File: config.mk
export PLATFORM = asap7
export DESIGN_NAME = shot_cue_controller
export DESIGN_NICKNAME = d
export VERILOG_FILES = /design/src/rtl/billiard_pkg.sv /design/src/rtl/key_edge_detect.sv /design/src/rtl/shot_cue_controller.sv
export SDC_FILE = /design/constraint.sdc
export NUM_CORES = 1
export LEC_CHECK = 0
export CORE_MARGIN = 1
export CORE_UTILIZATION = 40
export CORNER = BC
export DETAILED_ROUTE_END_ITERATION = 6
export DONT_BUFFER_PORTS = 1
export SLEW_MARGIN = 0
export SYNTH_ARGS = -nofsm -noshare
export SYNTH_HDL_FRONTEND = slang
export SYNTH_SLANG_ARGS = --single-unit
File: constraint.sdc
# times in ps, capacitances in fF
create_clock -name clk -period 230 [get_ports clk]
set_input_delay 23 -clock clk [delete_from_list [all_inputs] [get_ports clk]]
set_output_delay 23 -clock clk [all_outputs]
set_load 1 [all_outputs]
File: src/rtl/billiard_pkg.sv
// Shared types and defaults for the white-ball cue controller: FSM states,
// charge-mirror width and the per-axis saturating step helper.
package billiard_pkg;

  typedef enum logic [1:0] {
    WAIT_REST = 2'd0,
    AIM       = 2'd1,
    RELEASE   = 2'd2,
    WAIT_MOVE = 2'd3
  } cue_state_t;

  localparam int DEF_MAX_STEPS      = 5;
  localparam int DEF_REST_FRAMES    = 4;
  localparam int DEF_TIMEOUT_FRAMES = 8;
  localparam int CHARGE_W           = 4;

  typedef struct packed {
    logic                       inc;
    logic                       dec;
    logic signed [CHARGE_W-1:0] next;
  } axis_step_t;

  // Opposing edges on one axis cancel; a saturated direction is silently dropped.
  function automatic axis_step_t axis_step(input logic signed [CHARGE_W-1:0] cur,
                                           input logic rise_inc,
                                           input logic rise_dec,
                                           input int   max_steps);
    axis_step_t r;
    r.inc  = 1'b0;
    r.dec  = 1'b0;
    r.next = cur;
    if (rise_inc && !rise_dec && (int'(cur) < max_steps)) begin
      r.inc  = 1'b1;
      r.next = cur + 4'sd1;
    end else if (rise_dec && !rise_inc && (int'(cur) > -max_steps)) begin
      r.dec  = 1'b1;
      r.next = cur - 4'sd1;
    end
    return r;
  endfunction

endpackage

File: src/rtl/key_edge_detect.sv
// Rising-edge detector for one keyboard key level; history clears on reset.
module key_edge_detect (
  input  logic clk,
  input  logic resetN,
  input  logic key,
  output logic rise
);

  logic key_q;
  logic key_d;

  always_comb key_d = key;

  always_ff @(posedge clk) begin
    if (resetN) key_q <= 1'b0;
    else        key_q <= key_d;
  end

  assign rise = key & ~key_q;

endmodule

File: src/rtl/shot_cue_controller.sv
// Turns key levels into single-cycle charge/release pulses for the ball-motion
// block, issuing commands only while the ball rests; mirrors the pending shot.
module shot_cue_controller
  import billiard_pkg::*;
#(
  parameter int MAX_STEPS      = DEF_MAX_STEPS,
  parameter int REST_FRAMES    = DEF_REST_FRAMES,
  parameter int TIMEOUT_FRAMES = DEF_TIMEOUT_FRAMES
) (
  input  logic                       clk,
  input  logic                       resetN,
  input  logic                       startOfFrame,
  input  logic                       keyUp,
  input  logic                       keyDown,
  input  logic                       keyLeft,
  input  logic                       keyRight,
  input  logic                       keyShoot,
  input  logic signed [10:0]         XspeedIN,
  input  logic signed [10:0]         YspeedIN,
  output logic                       chargeUp,
  output logic                       chargeDown,
  output logic                       chargeLeft,
  output logic                       chargeRight,
  output logic                       releaseBall,
  output logic                       ready,
  output logic signed [CHARGE_W-1:0] chargeX,
  output logic signed [CHARGE_W-1:0] chargeY,
  output logic [7:0]                 shotCount
);

  localparam int REST_W = $clog2(REST_FRAMES + 1);
  localparam int TMO_W  = $clog2(TIMEOUT_FRAMES + 1);

  logic rise_up, rise_down, rise_left, rise_right, rise_shoot;
  logic rest;

  key_edge_detect u_edge_up    (.clk(clk), .resetN(resetN), .key(keyUp),    .rise(rise_up));
  key_edge_detect u_edge_down  (.clk(clk), .resetN(resetN), .key(keyDown),  .rise(rise_down));
  key_edge_detect u_edge_left  (.clk(clk), .resetN(resetN), .key(keyLeft),  .rise(rise_left));
  key_edge_detect u_edge_right (.clk(clk), .resetN(resetN), .key(keyRight), .rise(rise_right));
  key_edge_detect u_edge_shoot (.clk(clk), .resetN(resetN), .key(keyShoot), .rise(rise_shoot));

  assign rest = (XspeedIN == 11'sd0) && (YspeedIN == 11'sd0);

  cue_state_t                 state_q, state_d;
  logic [REST_W-1:0]          rest_cnt_q, rest_cnt_d;
  logic [TMO_W-1:0]           tmo_cnt_q, tmo_cnt_d;
  logic signed [CHARGE_W-1:0] charge_x_q, charge_x_d;
  logic signed [CHARGE_W-1:0] charge_y_q, charge_y_d;
  logic [7:0]                 shot_cnt_q, shot_cnt_d;
  logic                       up_q, up_d, down_q, down_d;
  logic                       left_q, left_d, right_q, right_d;
  logic                       release_q, release_d;
  logic                       ready_q, ready_d;
  axis_step_t                 step_x, step_y;

  always_comb begin
    state_d    = state_q;
    rest_cnt_d = '0;
    tmo_cnt_d  = '0;
    charge_x_d = charge_x_q;
    charge_y_d = charge_y_q;
    shot_cnt_d = shot_cnt_q;
    up_d       = 1'b0;
    down_d     = 1'b0;
    left_d     = 1'b0;
    right_d    = 1'b0;
    release_d  = 1'b0;
    step_x     = axis_step(charge_x_q, rise_left, rise_right, MAX_STEPS);
    step_y     = axis_step(charge_y_q, rise_up, rise_down, MAX_STEPS);

    case (state_q)
      WAIT_REST: begin
        if (!rest) begin
          rest_cnt_d = '0;
        end else if (startOfFrame) begin
          if (int'(rest_cnt_q) + 1 >= REST_FRAMES) state_d = AIM;
          else rest_cnt_d = rest_cnt_q + REST_W'(1);
        end else begin
          rest_cnt_d = rest_cnt_q;
        end
      end
      AIM: begin
        // Motion takes priority: any key edges in that cycle are discarded.
        if (!rest) begin
          state_d = WAIT_REST;
        end else if (rise_shoot && (charge_x_q != '0 || charge_y_q != '0)) begin
          state_d    = RELEASE;
          release_d  = 1'b1;
          charge_x_d = '0;
          charge_y_d = '0;
          shot_cnt_d = shot_cnt_q + 8'd1;
        end else begin
          charge_x_d = step_x.next;
          charge_y_d = step_y.next;
          left_d     = step_x.inc;
          right_d    = step_x.dec;
          up_d       = step_y.inc;
          down_d     = step_y.dec;
        end
      end
      RELEASE: begin
        state_d = WAIT_MOVE;
      end
      WAIT_MOVE: begin
        if (!rest) begin
          state_d = WAIT_REST;
        end else if (startOfFrame) begin
          if (int'(tmo_cnt_q) + 1 >= TIMEOUT_FRAMES) state_d = WAIT_REST;
          else tmo_cnt_d = tmo_cnt_q + TMO_W'(1);
        end else begin
          tmo_cnt_d = tmo_cnt_q;
        end
      end
      default: state_d = WAIT_REST;
    endcase

    ready_d = (state_d == AIM);
  end

  always_ff @(posedge clk) begin
    if (resetN) begin
      state_q    <= WAIT_REST;
      rest_cnt_q <= '0;
      tmo_cnt_q  <= '0;
      charge_x_q <= '0;
      charge_y_q <= '0;
      shot_cnt_q <= '0;
      up_q       <= 1'b0;
      down_q     <= 1'b0;
      left_q     <= 1'b0;
      right_q    <= 1'b0;
      release_q  <= 1'b0;
      ready_q    <= 1'b0;
    end else begin
      state_q    <= state_d;
      rest_cnt_q <= rest_cnt_d;
      tmo_cnt_q  <= tmo_cnt_d;
      charge_x_q <= charge_x_d;
      charge_y_q <= charge_y_d;
      shot_cnt_q <= shot_cnt_d;
      up_q       <= up_d;
      down_q     <= down_d;
      left_q     <= left_d;
      right_q    <= right_d;
      release_q  <= release_d;
      ready_q    <= ready_d;
    end
  end

  assign chargeUp    = up_q;
  assign chargeDown  = down_q;
  assign chargeLeft  = left_q;
  assign chargeRight = right_q;
  assign releaseBall = release_q;
  assign ready       = ready_q;
  assign chargeX     = charge_x_q;
  assign chargeY     = charge_y_q;
  assign shotCount   = shot_cnt_q;

endmodule

==> results of run 1 <==
==> synth_stat cells, drive strengths merged, types with 5 or more instances <==
cell type | number | share of area [%]
OR5 | 9 | 3.6
OR4 | 11 | 4.0
XNOR2 | 6 | 3.3
AOI21 | 5 | 2.0
AO21 | 7 | 2.2
DFFHQN | 34 | 34
AND4 | 5 | 1.8
OA211 | 8 | 3.2
OR3 | 12 | 3.7
INV | 30 | 4.6
OR2 | 7 | 2.1
BUF | 12 | 3.3
NAND2 | 9 | 2.7
AND3 | 11 | 3.3
NOR2 | 11 | 3.3
AND2 | 19 | 5.8
==> area by class of cell <==
| cell class | instances | area (um2) |
|---|---|---|
| inverters | 30 | 1.31 |
| clock inverters | 3 | 0.248 |
| well taps | 62 | 1.81 |
| multi-input cells | 153 | 16.6 |
| clock buffers | 5 | 0.365 |
| fillers | 386 | 38.4 |
| repair buffers | 24 | 1.90 |
| flip-flops and latches | 34 | 9.91 |
==> cells by family (layout without fill, tap and decap cells) <==
family / count (synthesis) / after routing / synth area share, %
AND/OR/NAND/NOR: 100 / 100 / 33.5
buffers and inverters: 42 / 62 / 7.86
AO/OA/AOI/OAI: 44 / 44 / 19.4
XOR/XNOR: 7 / 7 / 3.90
flip-flops: 34 / 34 / 34.5
adder cells (fa/ha/maj): 2 / 2 / 0.912
==> worst reg2reg max path, stage by stage (launching register included) <==
cell	delay [ps]
DFFHQNx1	53
AND4x1	30
AOI21x1	16
OR4x2	36
NOR2x1	27
AND3x1	26
==> power breakdown <==
| part | internal [W] | switching [W] | leakage, nW |
|---|---|---|---|
| logic | 0.0000166 | 0.0000177 | 14.5 |
| registers | 0.000222 | 0.000000630 | 5.58 |
| clock network | 0.0000383 | 0.0000900 | 0.397 |
| total | 0.000277 | 0.000108 | 20.4 |
==> registers in the layout, indices dropped and copies added (netlist names) <==
signal,cells
chargeLeft,1
u_edge_down.key_q,1
chargeX,4
rest_cnt_q,2
u_edge_shoot.key_q,1
chargeUp,1
chargeY,4
ready,1
state_q,2
u_edge_left.key_q,1
u_edge_right.key_q,1
u_edge_up.key_q,1
tmo_cnt_q,3
chargeDown,1
releaseBall,1
chargeRight,1
shotCount,8
==> cells in the final DEF (no fill, tap or decap), types with 2 or more instances in the layout <==
master	synthesis	final
AND4x1	5	5
AND3x1	11	11
DFFHQNx1	34	34
BUFx3	0	10
AOI21x1	5	5
AND2x2	19	19
OR3x1	11	11
OA21x2	4	4
AO31x2	2	2
BUFx2	11	19
INVx1	30	30
XNOR2x2	6	6
AND5x1	2	2
NOR2x1	11	11
OR4x1	10	10
NAND2x1	9	9
NOR3x1	4	4
MAJx2	2	2
OR2x2	7	7
AOI211x1	3	3
INVx3	0	2
OAI21x1	3	3
AO21x1	6	6
AO22x1	4	4
OR5x1	9	9
AO221x1	2	2
AO32x1	3	3
OA211x2	8	8
==> how the worst max path moves through the flow <==
stage / start / to / slack (ps)
global route: chargeX[2] / chargeUp / 28
CTS: chargeX[2] / chargeUp / 35
floorplan: YspeedIN[1] / shotCount[5] / 26
detailed placement: YspeedIN[1] / shotCount[5] / 26
global placement: YspeedIN[1] / shotCount[5] / 27
finish: chargeX[2] / chargeUp / 34
==> per-stage QoR <==
| step | cell area (um2) | total power [W] | hold slack [ps] | cells | setup WS, ps |
|---|---|---|---|---|---|
| after floorplan | 28.8 | 0.000260 | 25.2 | 229 | 25.7 |
| after global placement | 30.5 | 0.000260 | 19.2 | 289 | 27.4 |
| after detailed placement | 30.5 | 0.000260 | 19.4 | 289 | 26.2 |
| after CTS | 32.1 | 0.000387 | 3.98 | 311 | 35.3 |
| after global routing | 32.1 | 0.000396 | 2.70 | 311 | 28.3 |
| final | 32.1 | 0.000385 | 4.47 | 311 | 34.3 |
==> routing by layer <==
metal,track usage [%],part of all wire (%),routed length [um],vias up
M6,0,0,0,0
M7,0,0,0,-
M4,3.56,11,61,26
M5,2.41,4.6,26,0
M1,-,-,-,851
M3,11.4,44,246,117
M2,13.9,40,228,1101
==> repair_timing <==
action,CTS,global route
hold buffers,14,0
gates resized for setup,0,0
setup buffers,0,0
endpoints found under the hold margin,14,0
==> insert_results.sql, run 1 <==
INSERT INTO impl_metrics (metric_group, metric, value, unit) VALUES
('outcome', 'run_status', 'completed', ''),
('cts', 'clock_tree.htree_level_count', '2', ''),
('timing', 'grt_setup_unrepaired', 'false', ''),
('logic_synthesis', 'syn_area', '28.8', 'um2'),
('cts', 'cts.reportedPaths.clkPinSlew', '27', 'ps'),
('setup_path', 'critical_path_class', 'register to register', ''),
('place', 'dp_hpwl', '416', 'um'),
('timing', 'timing.max_slew.rel_slack', '66.2', '%'),
('die', 'initial_core_util', '40.8', '%'),
('logic_synthesis', 'per_instance_average_area_after_synthesis', '0.126', 'um2'),
('detailed_routing', 'route.detailed.wl_per_inst', '1.81', 'um'),
('worst_hold_path', 'timing.hold.worst_path_depth', '3', ''),
('detailed_routing', 'final_wirelength', '563', 'um'),
('global_route', 'global_route_wire_length_before_repair', '894', 'um'),
('die', 'top_level_ports', '52', ''),
('worst_hold_path', 'worstHoldStart', 'keyShoot', ''),
('timing', 'slew_of_the_pin_with_the_lowest_slew_margin', '108', 'ps'),
('final_layout', 'n_antenna_cell', '0', ''),
('die', 'die_h', '10.5', 'um'),
('logic_synthesis', 'synth.yosys.warnings', '1', ''),
('timing', 'layout_worst_path_cycle_share', '85.1', '%'),
('setup_path', 'regToRegSetupSlack', '34', 'ps'),
('cts', 'clock_sink_count', '34', ''),
('setup_path', 'cp_max_fo', '9', ''),
('logic_synthesis', 'yosys_most_used_dff', 'DFFHQNx1', ''),
('detailed_routing', 'detail_route.first_pass.iterations', '4', ''),
('timing', 'finalHoldViolCount', '0', ''),
('timing', 'min_tclk_post_route', '196', 'ps'),
('setup_path', 'critical_path_arrival', '227', 'ps'),
('worst_hold_path', 'hold_path_end', 'u_edge_shoot.key_q', ''),
('timing', 'final.setup.tns', '0', 'ps'),
('detailed_routing', 'vias', '2095', ''),
('cts', 'clk_root_buffer_cell', 'BUFx2', ''),
('die', 'design.core.area', '70.5', 'um2'),
('die', 'fp.dieArea', '110', 'um2'),
('setup_path', 'worst_r2r_dst', 'chargeUp', ''),
('timing', 'final-setup-viol-count', '0', ''),
('detailed_routing', 'remaining_drc_errors', '0', ''),
('cts', 'cts.path.max_buffers', '2', ''),
('setup_path', 'critPathCaptureType', 'register', ''),
('setup_path', 'timing.critical_path.max_delay_family', 'simple AND/OR/NAND/NOR gates', ''),
('setup_path', 'cp.required', '261', 'ps'),
('worst_hold_path', 'hold_path_class', 'primary input to register', ''),
('logic_synthesis', 'synth.ff_latch_count', '34', ''),
('logic_synthesis', 'syn_inst', '229', ''),
('logic_synthesis', 'async_flop_share', '0', '%'),
('logic_synthesis', 'synth_fp_nets', '259', ''),
('flow_run', 'maxCapViolCount', '0', ''),
('setup_path', 'slowest_delay', '53', 'ps'),
('setup_path', 'worst_path_max_delay_cell', 'DFFHQNx1', ''),
('power', 'cellPowerDensity', '12000', 'mW/mm2'),
('setup_path', 'cp_num_buf_inv', '0', ''),
('logic_synthesis', 'ys_types', '34', ''),
('power', 'leakage', '20.4', 'nW'),
('cts', 'cts_inserted_buffers', '5', ''),
('global_route', 'vias_in_the_first_global_route', '2013', ''),
('cts', 'insertion_delay', '40', 'ps'),
('die', 'row_count', '31', ''),
('timing', 'finalClockSkew', '4.22', 'ps'),
('die', 'die-width', '10.5', 'um'),
('final_layout', 'finish.net_count', '278', ''),
('global_route', 'grt_start_max_net_pins', '22', ''),
('detailed_routing', 'drtAntennaViolNets', '0', ''),
('final_layout', 'drive_above_1_share', '34.5', '%'),
('detailed_routing', 'post_drt_via_cell_ratio', '6.74', ''),
('global_route', 'global_route.overflow_total', '0', ''),
('place', 'globalplace.congestion', '0.566', ''),
('setup_path', 'reg2regPathDepth', '5', ''),
('global_route', 'total_grt_usage', '6.37', '%'),
('setup_path', 'r2r-start', 'chargeX[2]', ''),
('power', 'worst_ir_drop_vdd', '3250', 'uV'),
('final_layout', 'postLayoutCoreUtil', '45.6', '%'),
('logic_synthesis', 'synth_seq_area_share', '34.5', '%'),
('setup_path', 'critical_path.startpoint_type', 'register', ''),
('timing', 'final-max-slew-violation-count', '0', ''),
('place', 'numPortBuffers', '0', ''),
('detailed_routing', 'drt_first_iter_violations', '69', ''),
('setup_path', 'critical_path.cell_chain', 'AND4x1 -> AOI21x1 -> OR4x2 -> NOR2x1 -> AND3x1', ''),
('timing', 'maxClockFrequency', '5110', 'MHz'),
('setup_path', 'critical_path_cell_count', '5', ''),
('final_layout', 'relative_area_change_from_synthesis_to_final_layout', '11.7', '%'),
('cts', 'cts_tree', 'done', '');
No activity file was read; power rests on OpenSTA's default activity.
==> run 2: changes to the inputs <==
- ABC_AREA: default -> 1
- GPL_TIMING_DRIVEN: default -> 0
==> insert_results.sql, run 2 <==
INSERT INTO impl_metrics (metric_group, metric, value, unit) VALUES
('logic_synthesis', 'syn_inst', '286', ''),
('setup_path', 'worst_r2r_dst', 'chargeX[3]', ''),
('die', 'fp.dieArea', '128', 'um2'),
('logic_synthesis', 'ys_types', '28', ''),
('setup_path', 'slowest_delay', '57', 'ps'),
('setup_path', 'cp_max_fo', '6', ''),
('logic_synthesis', 'yosys.area.top_type_share', '28.7', '%'),
('die', 'die-width', '11.3', 'um'),
('logic_synthesis', 'synthTopCellsByCount', 'NAND2x1, NOR2x1, DFFHQNx1, INVx1, OAI21x1', ''),
('setup_path', 'critical-path-top-cell-by-count', 'NOR2x1', ''),
('cts', 'insertion_delay', '38', 'ps'),
('final_layout', 'finish.net_count', '336', ''),
('cts', 'cts.path.max_buffers', '2', ''),
('logic_synthesis', 'synth_area_leaders', 'DFFHQNx1, NAND2x1, NOR2x1, OAI21x1, AOI21x1', ''),
('place', 'numPlacedInstances', '354', ''),
('detailed_routing', 'detail_route.first_pass.iterations', '4', ''),
('global_route', 'grt_start_max_net_pins', '11', ''),
('timing', 'final-setup-viol-count', '0', ''),
('logic_synthesis', 'synth_seq_area_share', '28.7', '%'),
('outcome', 'run_status', 'completed', ''),
('global_route', 'global_route_wire_length_before_repair', '916', 'um'),
('cts', 'clock_sink_count', '34', ''),
('die', 'design.core.area', '84.8', 'um2'),
('final_layout', 'fill_cells', '442', ''),
('timing', 'timing.max_slew.rel_slack', '77.8', '%'),
('timing', 'finalClockSkew', '2.95', 'ps'),
('setup_path', 'critical_path.cell_chain', 'NAND2x2 -> INVx1 -> NOR2x1 -> NOR2x1 -> NOR2x1 -> NAND2x1 -> INVx1 -> OAI21x1 -> AOI21x1', ''),
('logic_synthesis', 'synth.ff_latch_count', '34', ''),
('setup_path', 'regToRegSetupSlack', '25', 'ps'),
('power', 'leakage', '23.1', 'nW'),
('die', 'row_count', '34', ''),
('power', 'worst_ir_drop_vdd', '2320', 'uV'),
('logic_synthesis', 'synth_top_cell_by_area', 'DFFHQNx1', ''),
('cts', 'cts_inserted_buffers', '5', ''),
('detailed_routing', 'drt_first_iter_violations', '24', ''),
('die', 'die_h', '11.3', 'um'),
('die', 'top_level_ports', '52', ''),
('power', 'post-layout-total-power', '0.000384', 'W'),
('final_layout', 'finish.cell_count_without_fillers', '373', ''),
('setup_path', 'r2r-start', 'chargeX[0]', ''),
('final_layout', 'n_antenna_cell', '0', ''),
('place', 'globalplace.congestion', '0.519', ''),
('timing', 'final-max-slew-violation-count', '0', ''),
('worst_hold_path', 'timing.hold.worst_path_depth', '3', ''),
('final_layout', 'seq_area', '9.91', 'um2'),
('detailed_routing', 'remaining_drc_errors', '0', ''),
('logic_synthesis', 'synth_fp_nets', '316', ''),
('worst_hold_path', 'hold_path_class', 'primary input to register', ''),
('place', 'dp_hpwl', '446', 'um'),
('timing', 'maxClockFrequency', '4880', 'MHz'),
('global_route', 'global_route.overflow_total', '0', ''),
('flow_run', 'maxCapViolCount', '0', ''),
('cts', 'cts.reportedPaths.clkPinSlew', '23', 'ps'),
('final_layout', 'multi_input_area', '22.3', 'um2'),
('logic_synthesis', 'synth.yosys.warnings', '1', ''),
('timing', 'slew_of_the_pin_with_the_lowest_slew_margin', '70.9', 'ps'),
('detailed_routing', 'post_drt_via_cell_ratio', '5.79', ''),
('logic_synthesis', 'per_instance_average_area_after_synthesis', '0.121', 'um2'),
('final_layout', 'layout.cells.most_common_list', 'NOR2x1, NAND2x1, DFFHQNx1', ''),
('setup_path', 'critPathCaptureType', 'register', ''),
('logic_synthesis', 'syn_area', '34.6', 'um2'),
('final_layout', 'flip_flop_count_of_the_largest_register_all_copies_and_words_added', '8', ''),
('timing', 'finalHoldViolCount', '0', ''),
('power', 'cellPowerDensity', '10100', 'mW/mm2'),
('logic_synthesis', 'post_synth_xor_area_fraction', '6.03', '%'),
('global_route', 'vias_in_the_first_global_route', '2134', ''),
('die', 'initial_core_util', '40.8', '%'),
('worst_hold_path', 'worstHoldStart', 'keyUp', ''),
('cts', 'clk_root_buffer_cell', 'BUFx2', ''),
('logic_synthesis', 'fraction_of_the_mapped_netlist_area_in_adder_cells', '0', '%'),
('setup_path', 'worst_path_max_delay_cell', 'DFFHQNx1', ''),
('final_layout', 'relative_area_change_from_synthesis_to_final_layout', '9.86', '%'),
('final_layout', 'drive_above_1_share', '22.6', '%'),
('logic_synthesis', 'synth_simple_gate_area_share', '42.9', '%'),
('cts', 'postCtsSetupBuffers', '0', ''),
('detailed_routing', 'drtAntennaViolNets', '0', ''),
('setup_path', 'reg2regPathDepth', '9', ''),
('setup_path', 'critical_path.startpoint_type', 'register', ''),
('timing', 'grt_setup_unrepaired', 'false', ''),
('logic_synthesis', 'yosys_most_used_dff', 'DFFHQNx1', ''),
('worst_hold_path', 'hold_path_end', 'u_edge_up.key_q', ''),
('place', 'numPortBuffers', '0', ''),
('timing', 'layout_worst_path_cycle_share', '89.0', '%'),
('cts', 'clock_tree.htree_level_count', '2', ''),
('logic_synthesis', 'synth_compound_gate_area_share', '15.6', '%'),
('setup_path', 'critical_path_arrival', '232', 'ps'),
('global_route', 'total_grt_usage', '5.66', '%'),
('detailed_routing', 'final_wirelength', '564', 'um'),
('timing', 'min_tclk_post_route', '205', 'ps'),
('logic_synthesis', 'synth_comb_area_leader', 'simple AND/OR/NAND/NOR gates', ''),
('detailed_routing', 'vias', '2160', ''),
('timing', 'final.setup.tns', '0', 'ps'),
('setup_path', 'cp.required', '257', 'ps'),
('setup_path', 'critical_path_class', 'register to register', ''),
('cts', 'cts_tree', 'done', ''),
('detailed_routing', 'route.detailed.wl_per_inst', '1.51', 'um'),
('logic_synthesis', 'async_flop_share', '0', '%');
## run 2: per-layer routing
| metal | wire length (um) | GRT usage (%) | vias to the layer above |
|---|---|---|---|
| M7 | 0 | 0 | - |
| M6 | 0 | 0 | 0 |
| M5 | 23 | 2.28 | 0 |
| M4 | 73 | 3.62 | 21 |
| M3 | 248 | 10.5 | 90 |
| M2 | 217 | 11.6 | 1118 |
| M1 | - | - | 931 |
## run 2: critical path, delay by kind of cell, from the launching register on
family          cells  cell delay, ps
flops               1              57
compound gates      2              19
buf+inv             2              31
simple gates        5              85
## run 2: repair_timing
action                                 CTS  global route
hold buffers                            12             1
gates resized for setup                  0             0
endpoints found under the hold margin    9             1
## run 2: kinds of logic (layout without fill, tap and decap cells)
family | count (synthesis) | after routing
AOI/OAI and AO/OA | 47 | 47
xor gates and xnor gates | 13 | 13
buffers and inverters | 43 | 62
DFF | 34 | 34
and+or+nand+nor | 149 | 149
## run 2: report_power, final
part	switching, W	leakage [nW]	total [W]	internal [W]
Sequential	0.000000770	5.58	0.000223	0.000222
Combinational	0.0000290	17.2	0.0000485	0.0000195
Clock	0.0000730	0.304	0.000113	0.0000399
Total	0.000103	23.1	0.000384	0.000281
## run 2: how the worst max path moves through the flow
stage,start,endpoint,slack [ps],cells after the start
final,chargeX[0],chargeX[3],25,9
after global routing,chargeX[0],chargeX[3],14,9
after CTS,chargeX[0],chargeX[3],26,9
after detailed placement,chargeX[0],chargeX[3],23,8
after global placement,chargeX[0],chargeX[3],25,8
after floorplan,chargeX[0],chargeX[3],39,8
## run 2: cell type report
class                   count  share of cell area, %
plain buffers               8                   1.84
multi-input cells         209                   58.7
inverters                  35                   4.34
repair buffers             13                   2.49
flip-flops and latches     34                   26.1
clock buffers               6                   1.27
well taps                  68                   5.22
## run 2: through the flow
stage	util [%]	worst slack, ps	hold slack, ps	area [um2]
floorplan	-	38.9	25.2	34.6
global placement	43.1	24.6	25.3	36.6
detailed placement	43.1	23.1	25.4	36.6
CTS	44.7	25.6	0.0309	37.9
global route	44.8	13.8	4.15	38.0
finish	44.8	25.3	6.47	38.0
